`src/rtl/keypad_pkg.sv`:
```
// Definitions shared by the keypad scanner and the keypad responder:
// FSM states, key_code field positions and the row/column one-hot helper.
package keypad_pkg;

    typedef enum logic [2:0] {
        IDLE,
        BOUNCE_IN,
        HOLD,
        BOUNCE_OUT,
        DONE
    } kp_state_t;

    localparam int ROW_MSB = 3;
    localparam int ROW_LSB = 2;
    localparam int COL_MSB = 1;
    localparam int COL_LSB = 0;

    // Contact level during the first half of each bounce pair.
    localparam logic POL_PRESS   = 1'b1;
    localparam logic POL_RELEASE = 1'b0;

    function automatic logic [3:0] onehot4(input logic [1:0] idx);
        onehot4 = 4'b0001 << idx;
    endfunction

endpackage

```
`src/rtl/keypad_responder_if.sv`:
```
// Request handshake plus keypad matrix lines between a scanner-side master
// and the key-side responder.
interface keypad_responder_if;
    logic       req;
    logic [3:0] key_code;
    logic       ack;
    logic       busy;
    logic       done;
    logic [3:0] col;
    logic [3:0] row;

    modport master (output req, key_code, col, input ack, busy, done, row);
    modport slave  (input req, key_code, col, output ack, busy, done, row);
endinterface

```
`src/rtl/keypad_responder_bouncer.sv`:
```
// Bounce waveform generator: BOUNCE_TOGGLES pairs of BOUNCE_CLKS-long phases,
// first half at the latched polarity and second half inverted.
module contact_bouncer #(
    parameter int BOUNCE_TOGGLES = 3,
    parameter int BOUNCE_CLKS    = 1000
) (
    input  logic clk,
    input  logic reset_n,
    input  logic start,
    input  logic polarity,
    output logic contact_level,
    output logic finished
);
    localparam int PHASE_W = (BOUNCE_CLKS > 1) ? $clog2(BOUNCE_CLKS) : 1;
    localparam int PAIR_W  = (BOUNCE_TOGGLES > 0) ? $clog2(BOUNCE_TOGGLES + 1) : 1;
    localparam logic [PHASE_W-1:0] LAST_PHASE = PHASE_W'(BOUNCE_CLKS - 1);
    localparam logic [PAIR_W-1:0]  LAST_PAIR  =
        PAIR_W'((BOUNCE_TOGGLES > 0) ? BOUNCE_TOGGLES - 1 : 0);

    logic               running;
    logic               second_half;
    logic               pol_q;
    logic [PHASE_W-1:0] phase_cnt;
    logic [PAIR_W-1:0]  pair_cnt;
    logic               phase_end;

    assign phase_end     = (phase_cnt == LAST_PHASE);
    assign finished      = running && second_half && phase_end && (pair_cnt == LAST_PAIR);
    assign contact_level = running && (second_half ? ~pol_q : pol_q);

    // A start restarts the whole sequence, so the unit can serve press and release.
    always_ff @(posedge clk or negedge reset_n) begin
        if (!reset_n) begin
            running     <= 1'b0;
            second_half <= 1'b0;
            pol_q       <= 1'b0;
            phase_cnt   <= '0;
            pair_cnt    <= '0;
        end else if (start) begin
            running     <= 1'b1;
            second_half <= 1'b0;
            pol_q       <= polarity;
            phase_cnt   <= '0;
            pair_cnt    <= '0;
        end else if (running) begin
            if (finished) begin
                running <= 1'b0;
            end else if (phase_end) begin
                phase_cnt   <= '0;
                second_half <= ~second_half;
                if (second_half) begin
                    pair_cnt <= pair_cnt + PAIR_W'(1);
                end
            end else begin
                phase_cnt <= phase_cnt + PHASE_W'(1);
            end
        end
    end

endmodule

```
`src/rtl/keypad_responder.sv`:
```
// Key side of the keypad matrix: plays a bounced press/hold/release of one key
// back to the scanner by returning rows for the driven columns.
module keypad_responder
    import keypad_pkg::*;
#(
    parameter int HOLD_SCANS     = 8,
    parameter int BOUNCE_TOGGLES = 3,
    parameter int BOUNCE_CLKS    = 1000
) (
    input  logic               clk,
    input  logic               reset_n,
    keypad_responder_if.slave  kp
);
    localparam int SCAN_W = $clog2(HOLD_SCANS + 1);
    localparam logic [SCAN_W-1:0] LAST_SCAN = SCAN_W'(HOLD_SCANS - 1);
    localparam bit HAS_BOUNCE = (BOUNCE_TOGGLES > 0);

    kp_state_t         state;
    kp_state_t         state_nxt;
    logic [3:0]        key_code_q;
    logic              ack_q;
    logic              col3_q;
    logic              scan_rise;
    logic [SCAN_W-1:0] scan_cnt;
    logic              contact;
    logic              bounce_start;
    logic              bounce_pol;
    logic              bounce_level;
    logic              bounce_finished;

    contact_bouncer #(
        .BOUNCE_TOGGLES (BOUNCE_TOGGLES),
        .BOUNCE_CLKS    (BOUNCE_CLKS)
    ) u_bouncer (
        .clk           (clk),
        .reset_n       (reset_n),
        .start         (bounce_start),
        .polarity      (bounce_pol),
        .contact_level (bounce_level),
        .finished      (bounce_finished)
    );

    // A rising col[3] marks the end of one full scan of the matrix.
    assign scan_rise = kp.col[3] && !col3_q;

    always_ff @(posedge clk or negedge reset_n) begin
        if (!reset_n) begin
            state      <= IDLE;
            key_code_q <= '0;
            ack_q      <= 1'b0;
            col3_q     <= 1'b0;
            scan_cnt   <= '0;
        end else begin
            state  <= state_nxt;
            ack_q  <= (state == IDLE) && kp.req;
            col3_q <= kp.col[3];
            if ((state == IDLE) && kp.req) begin
                key_code_q <= kp.key_code;
            end
            if (state != HOLD) begin
                scan_cnt <= '0;
            end else if (scan_rise) begin
                scan_cnt <= scan_cnt + SCAN_W'(1);
            end
        end
    end

    always_comb begin
        state_nxt    = state;
        bounce_start = 1'b0;
        bounce_pol   = POL_PRESS;
        contact      = 1'b0;
        case (state)
            IDLE: begin
                if (kp.req) begin
                    bounce_start = HAS_BOUNCE;
                    state_nxt    = HAS_BOUNCE ? BOUNCE_IN : HOLD;
                end
            end
            BOUNCE_IN: begin
                contact = bounce_level;
                if (bounce_finished) begin
                    state_nxt = HOLD;
                end
            end
            HOLD: begin
                contact = 1'b1;
                if (scan_rise && (scan_cnt == LAST_SCAN)) begin
                    bounce_start = HAS_BOUNCE;
                    bounce_pol   = POL_RELEASE;
                    state_nxt    = HAS_BOUNCE ? BOUNCE_OUT : DONE;
                end
            end
            BOUNCE_OUT: begin
                contact = bounce_level;
                if (bounce_finished) begin
                    state_nxt = DONE;
                end
            end
            DONE: begin
                state_nxt = IDLE;
            end
            default: begin
                state_nxt = IDLE;
            end
        endcase
    end

    // Row return is combinational so the scanner sees the key in the same cycle.
    assign kp.row  = (contact && kp.col[key_code_q[COL_MSB:COL_LSB]])
                     ? onehot4(key_code_q[ROW_MSB:ROW_LSB]) : 4'b0000;
    assign kp.ack  = ack_q;
    assign kp.busy = (state != IDLE);
    assign kp.done = (state == DONE);

endmodule

```
`src/flat_wrapper.sv`:
```
// flat-port wrapper written by rule: the top's interface ports become plain ports
module keypad_responder_flat import keypad_pkg::*;
#(
    parameter int HOLD_SCANS     = 8,
    parameter int BOUNCE_TOGGLES = 3,
    parameter int BOUNCE_CLKS    = 1000
)
  (clk, reset_n, kp_req, kp_key_code, kp_col, kp_ack, kp_busy, kp_done, kp_row);
  keypad_responder_if kp_i ();
  input  logic clk;
  input  logic reset_n;
  input wire logic [$bits(kp_i.req)-1:0] kp_req;
  input wire logic [$bits(kp_i.key_code)-1:0] kp_key_code;
  input wire logic [$bits(kp_i.col)-1:0] kp_col;
  output wire logic [$bits(kp_i.ack)-1:0] kp_ack;
  output wire logic [$bits(kp_i.busy)-1:0] kp_busy;
  output wire logic [$bits(kp_i.done)-1:0] kp_done;
  output wire logic [$bits(kp_i.row)-1:0] kp_row;
  assign kp_i.req = kp_req;
  assign kp_i.key_code = kp_key_code;
  assign kp_i.col = kp_col;
  assign kp_ack = kp_i.ack;
  assign kp_busy = kp_i.busy;
  assign kp_done = kp_i.done;
  assign kp_row = kp_i.row;
  keypad_responder #(.HOLD_SCANS(HOLD_SCANS), .BOUNCE_TOGGLES(BOUNCE_TOGGLES), .BOUNCE_CLKS(BOUNCE_CLKS)) u_core (.clk(clk), .reset_n(reset_n), .kp(kp_i));
endmodule
```
`config.mk`:
```
export PLATFORM = ihp-sg13g2
export DESIGN_NAME = keypad_responder_flat
export DESIGN_NICKNAME = d
export VERILOG_FILES = /design/src/rtl/keypad_pkg.sv /design/src/rtl/keypad_responder_if.sv /design/src/rtl/keypad_responder_bouncer.sv /design/src/rtl/keypad_responder.sv /design/src/flat_wrapper.sv
export SDC_FILE = /design/constraint.sdc
export NUM_CORES = 1
export LEC_CHECK = 0
export ABC_CLOCK_PERIOD_IN_PS = 1300
export BUFFER_PORTS_ARGS = -buffer_cell sg13g2_buf_4
export CAP_MARGIN = 20
export CORE_MARGIN = 20
export CORE_UTILIZATION = 45
export CTS_CLUSTER_SIZE = 7
export DETAILED_ROUTE_END_ITERATION = 10
export GPL_TIMING_DRIVEN = 0
export PLACE_DENSITY = 0.7
export SYNTH_ARGS = -nofsm -noshare
export SYNTH_HDL_FRONTEND = slang
export SYNTH_SLANG_ARGS = --single-unit
```
`constraint.sdc`:
```
create_clock -name clk -period 1.3 [get_ports clk]
set_clock_uncertainty 0.2 [all_clocks]
set_input_delay 0.26 -clock clk [delete_from_list [all_inputs] [get_ports clk]]
set_output_delay 0.26 -clock clk [all_outputs]
set_load 0.01 [all_outputs]
```
==> flow_metrics.tcl, run 1 <==
set metrics [dict create \
    wl_mm 4.52 \
    grt_usage_pct 4.85 \
    cp-start-kind "register" \
    multi_input_area_sq_mm 0.00118 \
    worst_pin_slew_ns 0.241 \
    syn_inst 143 \
    drv_fanout 0 \
    dieHeight_um 116 \
    vias_per_cell 6.03 \
    ios 18 \
    required_ns 0.84 \
    yosysSeqAreaShare_pct 53.4 \
    finalMaxSlewViolations 0 \
    placed_cells 167 \
    p_leak_nw 156 \
    synth_cell_types 28 \
    initial_core_util_pct 47.4 \
    drt-wirelength-per-cell_um 23.8 \
    cts_tree "done" \
    antenna_left 0 \
    stdcell_count 190 \
    fmax_mhz 683 \
    cp-startpoint "u_core.key_code_q[0]" \
    synth_area_sq_mm 0.00257 \
    reg2reg_from "u_core.u_bouncer.phase_cnt[5]" \
    post-route-drc-count 0 \
    ir_drop_mv 5.15 \
    h-tree-depth 2 \
    worstHoldStart "kp_key_code[1]" \
    hold_violations 0 \
    grt_pass1_wl_mm 7.29 \
    crit_top_cell "buf_4" \
    cp-end-kind "primary output" \
    dp_hpwl_mm 3.26 \
    antenna_cells 0 \
    placed_cell_area_sq_mm 0.00286 \
    setup_ws_ns -0.164 \
    die_w_um 116 \
    fin_util_pct 59.2 \
    portBuffers 17 \
    fin_crit_ns 1.46 \
    critPathMaxStageDelay_ns 0.20 \
    wl_metal3_mm 1.89 \
    n_fill_cell 289 \
    setup_tns_ns -0.599 \
    clk_latency_ns 0.20 \
    gp_congestion 0.529 \
    cp.arrival_ns 1.00 \
    slew_headroom_pct 90.4 \
    fp-row-count 19 \
    ctsLongestPathBuffers 2 \
    area_growth_syn_to_layout_pct 24.9 \
    cts_inserted_buffers 5 \
    synthesis.nets 154 \
    design.core.area_sq_mm 0.00541 \
    antenna_found_initial 0 \
    outcome "complete, but fails checks" \
    n_tap_cell 0 \
    drt_iter0_markers 42 \
    detailroute.via_count 1146 \
    yosys_register_bits 28 \
    rr_worst_depth 6 \
    hp-class "in -> reg" \
    total_power_mw 2.26 \
    grt_overflow_total 0 \
    drive_gt1_share_pct 27.9 \
    routed-wl-metal4_um 56 \
    grt_max_degree 9 \
    power_density_mw_per_mm2 705 \
    maxCapViolCount 0 \
    fin_nets 203 \
    timing.hold.ws_ns 0.0569 \
    synth_warnings 1 \
    rsz0062_at_grt "yes" \
    place_ws_ns -0.269 \
    clkTransAtPathRegs_ns 0.05 \
    fin_area_sq_mm 0.00321 \
    cp_max_fo 4 \
    grt_pass1_vias 1193 \
    clkSinkCount 28 \
    violations "negative setup slack" \
    seq_area_sq_mm 0.00139 \
    path_class "reg -> out" \
    synth_area_per_cell_sq_um 18.0 \
    slowest_stage "dfrbpq_2" \
    final-setup-viol-count 4 \
    cts_root_buffer "buf_4" \
    drt-metal2-wl_mm 2.56 \
    holdPathStages 2 \
    crit_path_cell_trace "mux4_1 -> nand3_1 -> buf_4 -> nor3_2 -> buf_4" \
    firstDrtPassIters 4 \
    period_share_pct 113 \
    dieArea_sq_mm 0.0133 \
]
==> where the power goes <==
part / total (mW) / switching [mW] / internal [mW]
clock network: 0.312 / 0.170 / 0.142
logic: 0.475 / 0.223 / 0.251
registers: 1.47 / 0.0941 / 1.38
==> layout by cell type (no fill, tap or decap), drive strengths merged, types with 6 or more instances in the layout <==
cell type	n
buf	49
nor3	13
a21oi	8
xnor2	6
nand2	10
inv	8
nor2	12
dfrbpq	28
and2	8
==> per-layer routing <==
metal   vias up  share of wire (%)  GRT usage [%]
Metal1      619                  -              -
Metal2      520                 57           13.1
Metal3        7                 42           7.06
Metal4        0                1.2              0
Metal5        -                  0              0
==> cells in the mapped netlist <==
cell type	n	area share, %
a21o_1	4	2.0
a21oi_1	8	2.8
a221oi_1	1	0.57
and2_1	8	2.8
and3_1	1	0.49
and4_1	2	1.1
buf_1	2	0.57
buf_2	1	0.35
dfrbpq_1	28	53
inv_1	8	1.7
mux2_1	5	3.5
mux4_1	1	1.5
nand2_1	10	2.8
nand2b_1	5	1.8
nand3_1	4	1.4
nand4_1	4	1.7
nor2_1	12	3.4
nor2b_1	2	0.71
nor3_1	12	4.2
nor3_2	1	0.64
nor4_1	2	0.85
nor4_2	2	1.7
o21ai_1	5	1.8
or2_1	1	0.35
or3_1	2	0.99
or4_1	1	0.57
xnor2_1	6	3.4
xor2_1	5	2.8
==> worst max-delay path, delay by kind of cell, from the launching register on <==
kind	cells	cell delay, ns
and+or+nand+nor	2	0.19
muxes	1	0.20
DFF	1	0.20
buffers and inverters	2	0.23
==> registers in the layout, summed over array words and instances, names as in the netlist, 2 cells and up <==
name                        count
u_core.scan_cnt                 4
u_core.u_bouncer.pair_cnt       2
u_core.key_code_q               4
u_core.state                    3
u_core.u_bouncer.phase_cnt     10
==> repair_timing <==
action                                  4_1_cts  5_1_grt
hold buffers                                  1        0
pin swaps                                     4        6
endpoints found under the setup margin       21       21
gates resized for setup                      20        4
setup buffers                                12        6
hold endpoints to repair                      1        0
==> final cells by class <==
type	instances	share of cell area (%)
Buffer	2	0.566
Clock buffer	5	2.26
Inverter	8	1.36
Multi-Input combinational cell	104	36.8
Sequential cell	28	43.3
Timing Repair Buffer	43	15.7
==> logic make-up (layout without fill, tap and decap cells) <==
kind of cell / after synthesis / after routing / share of synthesized area [%]
buffers and inverters: 11 / 58 / 2.61
AOI/OAI and AO/OA: 18 / 18 / 7.14
and+or+nand+nor: 69 / 69 / 25.6
DFF: 28 / 28 / 53.4
muxes: 6 / 6 / 5.02
xor gates and xnor gates: 11 / 11 / 6.22
==> worst paths after layout <==
check | end | slack [ns]
worst max-delay path | kp_row[2] | -0.16
worst min-delay path | u_core.key_code_q[1] | 0.06
worst max register to register | u_core.u_bouncer.phase_cnt[9] | 0
worst min register to register | u_core.u_bouncer.pol_q | 0.12
max in group asynchronous | u_core.key_code_q[3] | 0.18
min in group asynchronous | u_core.u_bouncer.phase_cnt[8] | 0.16
Power figures use the tool's default switching activity.
==> inputs of run 2 (changes only) <==
--- a/config.mk
+++ b/config.mk
@@ -9,11 +9,11 @@
 export BUFFER_PORTS_ARGS = -buffer_cell sg13g2_buf_4
 export CAP_MARGIN = 20
 export CORE_MARGIN = 20
-export CORE_UTILIZATION = 45
+export CORE_UTILIZATION = 51
 export CTS_CLUSTER_SIZE = 7
 export DETAILED_ROUTE_END_ITERATION = 10
 export GPL_TIMING_DRIVEN = 0
-export PLACE_DENSITY = 0.7
+export PLACE_DENSITY = 0.78
 export SYNTH_ARGS = -nofsm -noshare
 export SYNTH_HDL_FRONTEND = slang
 export SYNTH_SLANG_ARGS = --single-unit
==> run 2 against run 1 <==
The run still ends with negative setup slack unresolved. Count of clock-buffer cells in the layout unchanged. Design area increased by 1.3%. Register-to-register slack about the same. Critical path depth increased by 1. Largest cell class unchanged.
==> flow_metrics.tcl, run 2 (synthesis results as in run 1) <==
set metrics [dict create \
    cp-start-kind "register" \
    holdPathStages 2 \
    firstDrtPassIters 4 \
    min_to "u_core.key_code_q[1]" \
    antenna_cells 0 \
    setup_tns_ns -0.532 \
    grt_max_degree 9 \
    grt_usage_pct 5.31 \
    r2r_slack_ns 0 \
    fin_area_sq_mm 0.00325 \
    dieArea_sq_mm 0.0123 \
    path_class "reg -> out" \
    antenna_found_initial 0 \
    post-route-drc-count 0 \
    vias_per_cell 6.06 \
    final_common_cell "buf_4" \
    crit_top_cell "buf_4" \
    p_sw_mw 0.495 \
    drv_fanout 0 \
    fin_nets 210 \
    n_fill_cell 230 \
    die_w_um 111 \
    ctsLongestPathBuffers 2 \
    reg2reg_from "u_core.u_bouncer.phase_cnt[2]" \
    multi_input_area_sq_mm 0.00118 \
    hp-class "in -> reg" \
    layout_common_cells "buf_4 (26), buf_1 (22), dfrbpq_1 (19), nor2_1 (12)" \
    worst_pin_slew_ns 0.228 \
    gp_congestion 0.507 \
    drt_iter0_markers 79 \
    path_buf_inv 2 \
    largest_reg_flops 10 \
    drive_gt1_share_pct 27.9 \
    maxCapViolCount 0 \
    fmax_mhz 692 \
    clk_latency_ns 0.19 \
    regMostFlops "u_core.u_bouncer.phase_cnt" \
    required_ns 0.84 \
    top_regs "u_core.u_bouncer.phase_cnt (10), u_core.key_code_q (4), u_core.scan_cnt (4)" \
    final-setup-viol-count 5 \
    hold_violations 0 \
    seq_area_sq_mm 0.00139 \
    seqPwrFrac_pct 65.2 \
    placed_cell_area_sq_mm 0.00286 \
    detailroute.via_count 1194 \
    antenna_left 0 \
    area_growth_syn_to_layout_pct 26.5 \
    portBuffers 17 \
    path_delay_family "buffers and inverters" \
    outcome "complete, but fails checks" \
    grt_overflow_total 0 \
    fin_crit_ns 1.44 \
    initial_core_util_pct 53.5 \
    slew_headroom_pct 90.9 \
    clkTransAtPathRegs_ns 0.05 \
    fin_util_pct 67.6 \
    grt_pass1_vias 1172 \
    grt_pass1_wl_mm 7.26 \
    cp.arrival_ns 0.98 \
    rsz0062_at_grt "yes" \
    ios 18 \
    worstHoldStart "kp_key_code[1]" \
    crit_path_cell_trace "xnor2_1 -> o21ai_1 -> nand3_1 -> buf_4 -> nor3_2 -> buf_4" \
    rr_worst_depth 7 \
    p_leak_nw 118 \
    ir_drop_mv 5.62 \
    setup_ws_ns -0.144 \
    dieHeight_um 111 \
    critPathMaxStageDelay_ns 0.20 \
    cp-end-kind "primary output" \
    clkPwrFrac_pct 13.6 \
    violations "negative setup slack" \
    dp_hpwl_mm 3.35 \
    power_density_mw_per_mm2 703 \
    fp-row-count 18 \
    p_comb_share_pct 21.2 \
    cts_root_buffer "buf_4" \
    total_power_mw 2.28 \
    n_tap_cell 0 \
    p_int_mw 1.79 \
    clkSinkCount 28 \
    period_share_pct 111 \
    drt-wirelength-per-cell_um 23.8 \
    rr_endpoint "u_core.u_bouncer.phase_cnt[9]" \
    switching_share_pct 21.7 \
    place_ws_ns -0.270 \
    cts_tree "done" \
    h-tree-depth 2 \
    design.core.area_sq_mm 0.00480 \
    slowest_stage "dfrbpq_2" \
    finalMaxSlewViolations 0 \
    cp_max_fo 4 \
    wl_mm 4.69 \
    cts_inserted_buffers 5 \
]
run 2: per-stage QoR:
stage          hold slack [ns]  instances
2_1_floorplan           0.0834        143
3_3_place_gp            0.0955        160
3_5_place_dp             0.110        166
4_1_cts                 0.0533        180
5_1_grt                 0.0453        197
6_report                0.0590        197
run 2: final cells by class:
| class | instances | area share [%] |
|---|---|---|
| multi-input cells | 104 | 36.2 |
| plain buffers | 2 | 0.559 |
| inverters | 8 | 1.34 |
| repair buffers | 50 | 16.9 |
| flip-flops and latches | 28 | 42.7 |
| clock buffers | 5 | 2.23 |
run 2: routing by layer:
| metal | wire length [um] | global-route usage [%] | vias up |
|---|---|---|---|
| Metal1 | - | - | 633 |
| Metal3 | 1970 | 8.04 | 25 |
| Metal5 | 0 | 0 | - |
| Metal4 | 132 | 0 | 0 |
| Metal2 | 2590 | 14.0 | 536 |
run 2: what timing repair did:
| action | CTS | global route |
|---|---|---|
| resized for setup | 19 | 8 |
| endpoints found under the setup margin | 21 | 21 |
| pin swaps | 4 | 8 |
| setup buffers | 9 | 17 |
| hold buffers | 1 | 0 |
| endpoints found under the hold margin | 1 | 0 |
run 2: worst max-delay path by stage:
stage | from | endpoint | slack (ns) | cells after the start
after global routing | u_core.key_code_q[0] | kp_row[1] | -0.24 | 5
after detailed placement | kp_col[3] | u_core.state[0] | -0.27 | 7
after global placement | kp_col[3] | u_core.u_bouncer.running | -0.12 | 6
after floorplan | kp_col[3] | u_core.u_bouncer.running | 0.06 | 5
final | u_core.u_bouncer.second_half | kp_row[2] | -0.14 | 6
after CTS | u_core.key_code_q[0] | kp_row[2] | -0.16 | 5
run 2: power by group through the flow:
stage | Clock, mW | Sequential (mW) | Combinational (mW)
6_report | 0.311 | 1.49 | 0.485
5_1_grt | 0.351 | 1.50 | 0.535
4_1_cts | 0.317 | 1.49 | 0.424
3_5_place_dp | 0 | 1.50 | 0.354
3_3_place_gp | 0 | 1.48 | 0.330
2_1_floorplan | 0 | 1.47 | 0.241
